===== config.mk =====
export PLATFORM = ihp-sg13g2
export DESIGN_NAME = coax_rx_frame_ctrl
export DESIGN_NICKNAME = d
export VERILOG_FILES = /design/src/rtl/coax_rx_frame_ctrl.sv
export SDC_FILE = /design/constraint.sdc
export NUM_CORES = 1
export LEC_CHECK = 0
export BUFFER_PORTS_ARGS = -buffer_cell sg13g2_buf_4
export CORE_MARGIN = 22
export CORE_UTILIZATION = 60
export CTS_BUF_LIST = sg13g2_buf_4 sg13g2_buf_8
export CTS_CLUSTER_SIZE = 4
export DETAILED_ROUTE_END_ITERATION = 8
export GPL_ROUTABILITY_DRIVEN = 0
export PLACE_DENSITY = 0.83
export SLEW_MARGIN = 10
export SYNTH_ARGS = -nofsm -noshare
export SYNTH_HDL_FRONTEND = slang
export SYNTH_SLANG_ARGS = --single-unit

===== constraint.sdc =====
create_clock -name clk -period 1.4 [get_ports clk]
set_input_delay 0.14 -clock clk [delete_from_list [all_inputs] [get_ports clk]]
set_output_delay 0.14 -clock clk [all_outputs]
set_load 0.01 [all_outputs]

===== src/rtl/coax_rx_frame_ctrl.sv =====
// Frame-level receive controller: preamble/delimiter detection, 10-bit word assembly with
// even parity, end-of-frame and error reporting, and re-arming of the coax bit timer.
module coax_rx_frame_ctrl #(
    parameter int unsigned PREAMBLE_BITS  = 5,
    parameter int unsigned SAMPLE_TIMEOUT = 32
) (
    input  logic       clk,
    input  logic       reset,
    input  logic       rx,
    input  logic       sample,
    input  logic       synchronized,
    output logic       bit_timer_reset,
    output logic       active,
    output logic [9:0] data,
    output logic       data_strobe,
    output logic       frame_done,
    output logic [1:0] error,
    output logic       error_strobe
);

    localparam int unsigned OW = $clog2(PREAMBLE_BITS + 1);
    localparam int unsigned TW = $clog2(SAMPLE_TIMEOUT + 1);

    typedef enum logic [2:0] {StIdle, StPreamble, StSync, StData, StParity} state_e;

    state_e        state_q, state_d;
    logic [OW-1:0] ones_count_q, ones_count_d;
    logic [TW-1:0] timeout_q, timeout_d;
    logic [3:0]    bit_count_q, bit_count_d;
    logic [7:0]    word_count_q, word_count_d;
    logic [9:0]    shift_q, shift_d;
    logic          parity_q, parity_d;
    logic [9:0]    data_q, data_d;
    logic [1:0]    error_q, error_d;
    logic          active_q, active_d;
    logic          data_strobe_q, data_strobe_d;
    logic          frame_done_q, frame_done_d;
    logic          error_strobe_q, error_strobe_d;
    logic          btr_q, btr_d;

    logic in_frame;
    logic timed_out;

    always_ff @(posedge clk) begin
        if (reset) begin
            state_q        <= StIdle;
            ones_count_q   <= '0;
            timeout_q      <= '0;
            bit_count_q    <= '0;
            word_count_q   <= '0;
            shift_q        <= '0;
            parity_q       <= 1'b0;
            data_q         <= '0;
            error_q        <= '0;
            active_q       <= 1'b0;
            data_strobe_q  <= 1'b0;
            frame_done_q   <= 1'b0;
            error_strobe_q <= 1'b0;
            btr_q          <= 1'b0;
        end else begin
            state_q        <= state_d;
            ones_count_q   <= ones_count_d;
            timeout_q      <= timeout_d;
            bit_count_q    <= bit_count_d;
            word_count_q   <= word_count_d;
            shift_q        <= shift_d;
            parity_q       <= parity_d;
            data_q         <= data_d;
            error_q        <= error_d;
            active_q       <= active_d;
            data_strobe_q  <= data_strobe_d;
            frame_done_q   <= frame_done_d;
            error_strobe_q <= error_strobe_d;
            btr_q          <= btr_d;
        end
    end

    always_comb begin
        state_d        = state_q;
        ones_count_d   = ones_count_q;
        bit_count_d    = bit_count_q;
        word_count_d   = word_count_q;
        shift_d        = shift_q;
        parity_d       = parity_q;
        data_d         = data_q;
        error_d        = error_q;
        active_d       = active_q;
        data_strobe_d  = 1'b0;
        frame_done_d   = 1'b0;
        error_strobe_d = 1'b0;
        btr_d          = 1'b0;

        in_frame  = (state_q == StSync) || (state_q == StData) || (state_q == StParity);
        timeout_d = '0;
        if (in_frame && !sample) begin
            timeout_d = timeout_q + 1'b1;
        end
        timed_out = in_frame && !sample && (timeout_q == TW'(SAMPLE_TIMEOUT - 1));

        unique case (state_q)
            StIdle: begin
                if (sample && synchronized && rx) begin
                    state_d      = StPreamble;
                    ones_count_d = OW'(1);
                end
            end
            StPreamble: begin
                if (!synchronized) begin
                    state_d      = StIdle;
                    ones_count_d = '0;
                end else if (sample) begin
                    if (rx) begin
                        if (ones_count_q < OW'(PREAMBLE_BITS)) begin
                            ones_count_d = ones_count_q + 1'b1;
                        end
                    end else if (ones_count_q >= OW'(PREAMBLE_BITS)) begin
                        state_d      = StSync;
                        active_d     = 1'b1;
                        error_d      = 2'd0;
                        word_count_d = '0;
                        ones_count_d = '0;
                    end else begin
                        ones_count_d = '0;
                    end
                end
            end
            StSync, StData, StParity: begin
                // Loss of sync beats both a same-cycle sample and a timeout.
                if (!synchronized || timed_out) begin
                    state_d        = StIdle;
                    error_d        = !synchronized ? 2'd2 : 2'd3;
                    error_strobe_d = 1'b1;
                    btr_d          = 1'b1;
                    active_d       = 1'b0;
                end else if (sample) begin
                    if (state_q == StSync) begin
                        if (rx) begin
                            state_d     = StData;
                            bit_count_d = '0;
                            parity_d    = 1'b0;
                        end else begin
                            state_d      = StIdle;
                            frame_done_d = 1'b1;
                            btr_d        = 1'b1;
                            active_d     = 1'b0;
                        end
                    end else if (state_q == StData) begin
                        shift_d     = {shift_q[8:0], rx};
                        parity_d    = parity_q ^ rx;
                        bit_count_d = bit_count_q + 1'b1;
                        if (bit_count_q == 4'd9) begin
                            state_d = StParity;
                        end
                    end else if ((parity_q ^ rx) == 1'b0) begin
                        state_d       = StSync;
                        data_d        = shift_q;
                        data_strobe_d = 1'b1;
                        word_count_d  = word_count_q + 1'b1;
                    end else begin
                        state_d        = StIdle;
                        error_d        = 2'd1;
                        error_strobe_d = 1'b1;
                        btr_d          = 1'b1;
                        active_d       = 1'b0;
                    end
                end
            end
            default: state_d = StIdle;
        endcase
    end

    always_comb begin
        bit_timer_reset = btr_q;
        active          = active_q;
        data            = data_q;
        data_strobe     = data_strobe_q;
        frame_done      = frame_done_q;
        error           = error_q;
        error_strobe    = error_strobe_q;
    end

endmodule


; ---- After elaboration in Yosys (flattened, before gate mapping)
; Cells that the tools add are included.
[totals]
ff_bits = 44
inputBits = 5
output_inout_bits = 17
word_cells = 131
[classes]
add_sub_neg = 3
order_cmp = 2
n_eq_ne = 24
muxes = 56
n_bitwise = 8
n_reduce_logical = 25
[op_table]
columns = op, count
row1 = $mux 3, 14
row2 = $mux 1, 24
row3 = $mux 2, 11
row4 = $ne 3x3->1 const B, 7
row5 = $reduce_and 9->1, 2
row6 = $ne 4x4->1 const B, 4
row7 = $mux 4, 3
row8 = $ne 2x2->1 const B, 6
row9 = $reduce_and 6->1, 2
row10 = $reduce_and 5->1, 2
row11 = $pmux 3 s3, 1
row12 = $not 1->1, 7
row13 = $add 6x1->6 const B, 1
row14 = $eq 3x2->1 const B, 2
row15 = $eq 6x5->1 const B, 1
row16 = $pmux 3 s2, 1
row17 = $reduce_bool 2->1, 3
row18 = $reduce_or 6->1, 1
row19 = $ne 5x5->1 const B, 1
row20 = $reduce_or 5->1, 1
row21 = $add 4x1->4 const B, 1
row22 = $eq 4x4->1 const B, 1
row23 = $logic_and 1x1->1, 4
row24 = $pmux 2 s2, 1
row25 = 13 further kinds, 17

; ---- Longest topological paths before layout
; Gate-level depths: netlist (run 1).
[logic_depth]
depth_word = 8
ltp_mapped = 8
mapped_depth_nobuf = 6

; ---- Worst setup path after synthesis (run 1)
; Ideal clock, no wire load.
[synth_timing]
path_kind = reg-to-reg
start = reg timeout_q[0]
end = reg error_q[0], in the netlist error[0]
setup_time_ns = 0.123
arrival_ns = 1.105
required_time_ns = 1.277
setup_slack_ns = 0.171
path_stages_with_launch = 7
path_buffers = 0
synth_period_minus_slack_ns = 1.229
path_cell_list = dfrbpq_1 > nand4_1 > nor3_2 > a21oi_2 > a221oi_1 > nand3_1 > a21oi_1
[synth_via]
elab_chain_cells = 5
elab_cells_between_ends = 10
classes_between = eq/ne (5) / mux (2) / reduce/logical (3)
[synth_lines]
columns = item, line
row1 = "start, declared", 28  ; logic [TW-1:0] timeout_q, timeout_d;
row2 = "start signal, assigned", 63  ; timeout_q <= timeout_d;
row3 = $eq 6x5->1 (*), 98  ; timed_out = in_frame && !sample && (timeout_q == TW'(SAMPLE_TIMEOUT - 1));
row4 = $logic_and 1x1->1 (*), 98
row5 = $logic_or 1x1->1 (*), 129  ; if (!synchronized || timed_out) begin
row6 = $ne 3x3->1 (no source line) / $mux 2 (equally long branches), --
row7 = $reduce_and 9->1 (no source line) / $pmux 2 s2 (equally long branches), --
row8 = "end signal, assigned", 69  ; error_q <= error_d;
row9 = "end, declared", 34  ; logic [1:0] error_q, error_d;
; Mark *: on every way between the ends. The rest lies on a longest branch, timed or not.
; A chain may end at the register's enable or synchronous reset.

; ---- Worst setup path after layout (run 1)
; Ends and elaborated chain as after synthesis.

==> flow_metrics.tcl, run 1 <==
set metrics [dict create \
    grt_max_degree 9 \
    cts.clk_slew.worst_paths_ns 0.04 \
    hold_class "in2reg" \
    holdPathStages 2 \
    power_density_mw_per_mm2 543.1 \
    vias 2008 \
    crit_family "compound AO/OA/AOI/OAI gates" \
    fin_skew_ns 0.002250 \
    grt_pass1_wl_um 11490 \
    crit_buf_inv 1 \
    place_hpwl_um 5348 \
    ys_types 31 \
    use_metal3_pct 8.955 \
    final_layout_size_suffix_gt1_share_pct 10.86 \
    yosys.area_share.simple_pct 25.72 \
    first_global_vias 1957 \
    syn_inst 262 \
    setup_slack_ns 0.09358 \
    synth_ff_type "dfrbpq_1" \
    clock-sinks 44 \
    nWellTaps 0 \
    status "complete, no violations" \
    ant_nets 0 \
    antenna_found_initial 0 \
    crit_cells 7 \
    synthMuxAreaShare_pct 0.4396 \
    slew_headroom_pct 89.40 \
    row_count 21 \
    p_leak_nw 122.2 \
    ir_drop_v 0.007125 \
    wl_um 6924 \
    ys_seq_area_share_pct 52.22 \
    synth_area_mm2 0.004128 \
    io_buffers 21 \
    metal4_usage_pct 0 \
    max_stage_delay_ns 0.23 \
    r2r_cells 7 \
    min_period_over_period_pct 93.32 \
    arrival_ns 1.41 \
    reg2reg_slack_ns 0.09 \
    cts_htree_levels 3 \
    hold_viol 0 \
    numCtsBuffers 9 \
    gr-max-usage-layer "Metal2" \
    path_cells "nand4_1 > buf_2 > nor3_2 > a21oi_2 > a221oi_1 > nand3_1 > a21oi_1" \
    synth_compound_area_share_pct 13.62 \
    die-area_mm2 0.01612 \
    hold_buffers 0 \
    first_pass_iters 4 \
    die_h_um 126.9 \
    setup_viol_count_final 0 \
    worstSetupPathType "reg2reg" \
    fp.coreArea_mm2 0.006554 \
    syn_avg_cell_area_um2 15.75 \
    die_w_um 126.9 \
    utilization_pct 75.19 \
    drv_slew 0 \
    track_usage_pct 6.321 \
    yosys_warnings 1 \
    synthToLayoutAreaGrowth_pct 19.38 \
    yosysTopAreaCellShare_pct 52.22 \
    gr-usage-metal2_pct 17.42 \
    critPathCaptureType "flop" \
    worstMarginPinSlew_ns 0.2657 \
    cp.required_ns 1.51 \
    dpl_worst_slack_ns 0.08009 \
    ios 22 \
    synth_comb_area_leader "simple AND/OR/NAND/NOR gates" \
    synthTopCellsByCount "nand2_1 (51), dfrbpq_1 (44), a21oi_1 (33)" \
    drc_errors 0 \
    clockBufferDepth 2 \
    max_freq_ghz 0.7655 \
    critPathMaxFanout 5 \
    period_minus_slack_ns 1.306 \
    crit_path_start_kind "flop" \
    initial_core_util_pct 62.98 \
    nNetsFinal 353 \
    viasPerCell 5.737 \
    synth.area.top_cells "dfrbpq_1 (52%), nand2_1 (9.0%), a21oi_1 (7.3%)" \
    clk_latency_ns 0.23 \
    drv_fanout 0 \
    critPathSlowestCell "dfrbpq_1" \
    maxCapViolations 0 \
    grt-ovfl-total 0 \
    yosysTopAreaCell "dfrbpq_1" \
    drtIter0Drc 167 \
    synth_most_common_cell "nand2_1" \
    synth-seq-cells 44 \
    tritoncts "done" \
    diodes 0 \
    synth_xor_area_share_pct 2.110 \
    wire_per_inst_um 19.78 \
    cts_root_buf "buf_4" \
]
==> routing by layer <==
metal   wire, µm  up-vias  share of wire (%)
Metal5         0        -                  0
Metal4       375        0                5.4
Metal3      2844       75                 41
Metal2      3704      882                 53
Metal1         -     1051                  -
==> path summary, 6_finish.rpt <==
path,from,to
hold reg to reg,shift_q[9]$_SDFFE_PP0P_,shift_q[9]$_SDFFE_PP0P_
setup reg to reg,timeout_q[0]$_SDFF_PP0_,error[0]$_SDFFE_PP0P_
hold / removal,rx,frame_done$_SDFF_PP0_
setup / recovery,timeout_q[0]$_SDFF_PP0_,error[0]$_SDFFE_PP0P_
==> final cells by class <==
class | instances | area, µm²
repair buffers | 49 | 513.5
inverters | 9 | 48.99
fillers | 311 | 1626
clock buffers | 9 | 130.6
clock inverters | 4 | 21.77
flip-flops and latches | 44 | 2156
tie cells | 44 | 319.3
multi-input cells | 191 | 1738
==> per-stage QoR <==
step           total power, W  area, µm²  setup TNS (ns)  hold WS (ns)  std cells
6_report             0.002677       4928               0       0.06584        350
5_1_grt              0.002769       4928        -0.02259       0.04984        350
4_1_cts              0.002654       4886               0       0.06141        346
3_5_place_dp         0.002141       4734               0        0.2935        333
3_3_place_gp         0.002132       4734               0        0.2872        333
2_1_floorplan        0.002063       4440               0        0.2683        305
==> cell families after synthesis <==
kind of cell / Yosys count
AO/OA/AOI/OAI: 59
XOR/XNOR: 6
buffers and inverters: 26
flip-flops: 44
multiplexers: 1
other: 1
AND/OR/NAND/NOR: 125
==> repair_timing <==
| item | 4_1_cts | 5_1_grt |
|---|---|---|
| setup buffers | 0 | 4 |
| resized for setup | 0 | 2 |
| setup endpoints to repair | 0 | 6 |
==> sequential cells by signal (all words and copies together) (netlist names), 2 cells and up <==
name and cells:
bit_count_q 4, data 10, error 2, ones_count_q 3, shift_q 10, state_q 3, timeout_q 6
==> layout by cell type, fill, tap and decap left out, types with 4 or more instances in the layout <==
cell type,count
nand2_1,51
dfrbpq_1,44
tiehi,44
a21oi_1,32
buf_4,30
buf_1,25
nor2_1,20
o21ai_1,18
inv_1,13
nand2b_1,11
nor2b_1,7
nand3_1,6
nand4_1,6
nor3_1,5
nor4_1,5
a22oi_1,4
==> power by group <==
group	internal, W	switching [W]
clock network	0.000245	0.000278
logic	0.000142	0.000219
registers	0.00176	0.0000320
total	0.00215	0.000530
(Power assumes the default switching activity.)
==> run 2, diff against run 1 <==
--- a/config.mk
+++ b/config.mk
@@ -7,12 +7,12 @@
 export LEC_CHECK = 0
 export BUFFER_PORTS_ARGS = -buffer_cell sg13g2_buf_4
 export CORE_MARGIN = 22
-export CORE_UTILIZATION = 60
+export CORE_UTILIZATION = 51
 export CTS_BUF_LIST = sg13g2_buf_4 sg13g2_buf_8
 export CTS_CLUSTER_SIZE = 4
 export DETAILED_ROUTE_END_ITERATION = 8
 export GPL_ROUTABILITY_DRIVEN = 0
-export PLACE_DENSITY = 0.83
+export PLACE_DENSITY = 0.72
 export SLEW_MARGIN = 10
 export SYNTH_ARGS = -nofsm -noshare
 export SYNTH_HDL_FRONTEND = slang
==> constraint.sdc (replaced) <==
create_clock -name clk -period 1.4 [get_ports clk]
set_input_delay 0.14 -clock clk [delete_from_list [all_inputs] [get_ports clk]]
set_output_delay 0.14 -clock clk [all_outputs]
set_load 0.02 [all_outputs]
==> flow_metrics.tcl, run 2 (synthesis gave the netlist of run 1 again) <==
set metrics [dict create \
    status "complete, no violations" \
    hold_class "in2reg" \
    grt_pass1_wl_um 10890 \
    max_freq_ghz 0.7787 \
    r2r_cells 7 \
    period_minus_slack_ns 1.284 \
    final_layout_size_suffix_gt1_share_pct 11.11 \
    critPathSlowestCell "dfrbpq_1" \
    tritoncts "done" \
    worstMarginPinSlew_ns 0.2689 \
    clock-sinks 44 \
    ant_nets 0 \
    layout_common_cells "nand2_1 (51), dfrbpq_1 (44), tiehi (44), a21oi_1 (33), buf_4 (31)" \
    drv_slew 0 \
    row_count 23 \
    critPathMaxFanout 6 \
    metal4WireLength_um 143 \
    fin_tns_setup_ns 0 \
    p_leak_nw 198.0 \
    holdPathStages 3 \
    dp_cells 334 \
    grt_max_degree 9 \
    track_usage_pct 5.361 \
    fp.coreArea_mm2 0.007804 \
    critPathCaptureType "flop" \
    utilization_pct 63.29 \
    place_hpwl_um 5035 \
    nFillCells 424 \
    crit_cells 7 \
    drv_fanout 0 \
    hold_viol 0 \
    nNetsFinal 354 \
    wire_per_inst_um 18.69 \
    crit_path_start_kind "flop" \
    cts_htree_levels 3 \
    clockBufferDepth 2 \
    fin_skew_ns 0.006668 \
    setup_viol_count_final 0 \
    drc_errors 0 \
    die_h_um 134.0 \
    viasPerCell 5.407 \
    first_pass_iters 4 \
    diodes 0 \
    ios 22 \
    drtIter0Drc 91 \
    die-area_mm2 0.01795 \
    vias 1898 \
    metal3_length_um 2906 \
    max_stage_delay_ns 0.22 \
    min_period_over_period_pct 91.73 \
    top_layer "Metal4" \
    nWellTaps 0 \
    power_density_mw_per_mm2 543.3 \
    grt-ovfl-total 0 \
    slew_headroom_pct 89.28 \
    maxCapViolations 0 \
    clk_latency_ns 0.23 \
    path_cells "nand2b_1 > o21ai_1 > buf_2 > a22oi_1 > a21oi_1 > or2_1 > mux2_1" \
    initial_core_util_pct 52.89 \
    cts_root_buf "buf_4" \
    ir_drop_v 0.003668 \
    io_buffers 21 \
    first_global_vias 1972 \
    numCtsBuffers 9 \
    arrival_ns 1.40 \
    synthToLayoutAreaGrowth_pct 19.65 \
    rsz0062_at_grt "false" \
    cp.required_ns 1.51 \
    antenna_found_initial 0 \
    crit_buf_inv 1 \
    die_w_um 134.0 \
    crit_family "simple AND/OR/NAND/NOR gates" \
    cts.clk_slew.worst_paths_ns 0.05 \
    metal2Wirelength_um 3509 \
    final_cells 351 \
    worstSetupPathType "reg2reg" \
    wl_um 6559 \
    final_common_cell "nand2_1" \
]
[run 2: cell count changes in the layout (fill, tap and decap cells not counted)]
| cell | change |
|---|---|
| buf_2 | +1 |
| buf_4 | +1 |
| a21oi_1 | +1 |
| nor2_1 | +1 |
| nor2b_2 | +1 |
| buf_1 | -1 |
| a21oi_2 | -1 |
| nor2b_1 | -1 |
| nor2_2 | -1 |
[run 2: path summary, 6_finish.rpt]
| kind | end | start | slack [ns] |
|---|---|---|---|
| worst max-delay path | state_q[0]$_SDFFE_PP0P_ | state_q[2]$_SDFFE_PP0P_ | 0.12 |
| worst min-delay path | frame_done$_SDFF_PP0_ | synchronized | 0.13 |
| worst max register to register | state_q[0]$_SDFFE_PP0P_ | state_q[2]$_SDFFE_PP0P_ | 0.12 |
| worst min register to register | data[9]$_SDFFE_PP0P_ | shift_q[9]$_SDFFE_PP0P_ | 0.30 |
[run 2: repair_timing]
item | 4_1_cts | 5_1_grt
setup endpoints to repair | 0 | 3
hold buffers | 0 | 0
setup buffers | 0 | 4
gates resized for setup | 0 | 2
[run 2: metrics by stage]
step	area [µm²]	power (W)	setup slack, ns	hold slack [ns]
floorplan	4440	0.002069	0.1714	0.2683
global placement	4750	0.002146	0.1183	0.2870
detailed placement	4750	0.002149	0.09345	0.2899
CTS	4903	0.002668	0.07529	0.1204
global route	4939	0.002776	0.004684	0.1116
finish	4939	0.002683	0.1158	0.1260
[run 2: report_power, final]
group | internal, W | total, W | switching, W
sequential | 0.00176 | 0.00179 | 0.0000297
clock | 0.000245 | 0.000526 | 0.000281
combinational | 0.000148 | 0.000368 | 0.000219
[run 2: worst min-delay path: cells and delay by family]
family	cells	cell delay, ns
buffers and inverters	1	0.08
and+or+nand+nor	2	0.10
[run 2: per-layer routing]
metal	track usage, %	vias to the layer above
Metal4	0.1598	0
Metal2	13.40	816
Metal5	0	-
Metal1	-	1054
Metal3	8.521	28
[run 2: cell type report]
class,count,area [µm²],area share [%]
Sequential cell,44,2156,43.64
Multi-Input combinational cell,191,1733,35.08
Timing Repair Buffer,50,529.8,10.73
Tie cell,44,319.3,6.466
Clock buffer,9,130.6,2.645
Inverter,9,48.99,0.9919
Clock inverter,4,21.77,0.4409
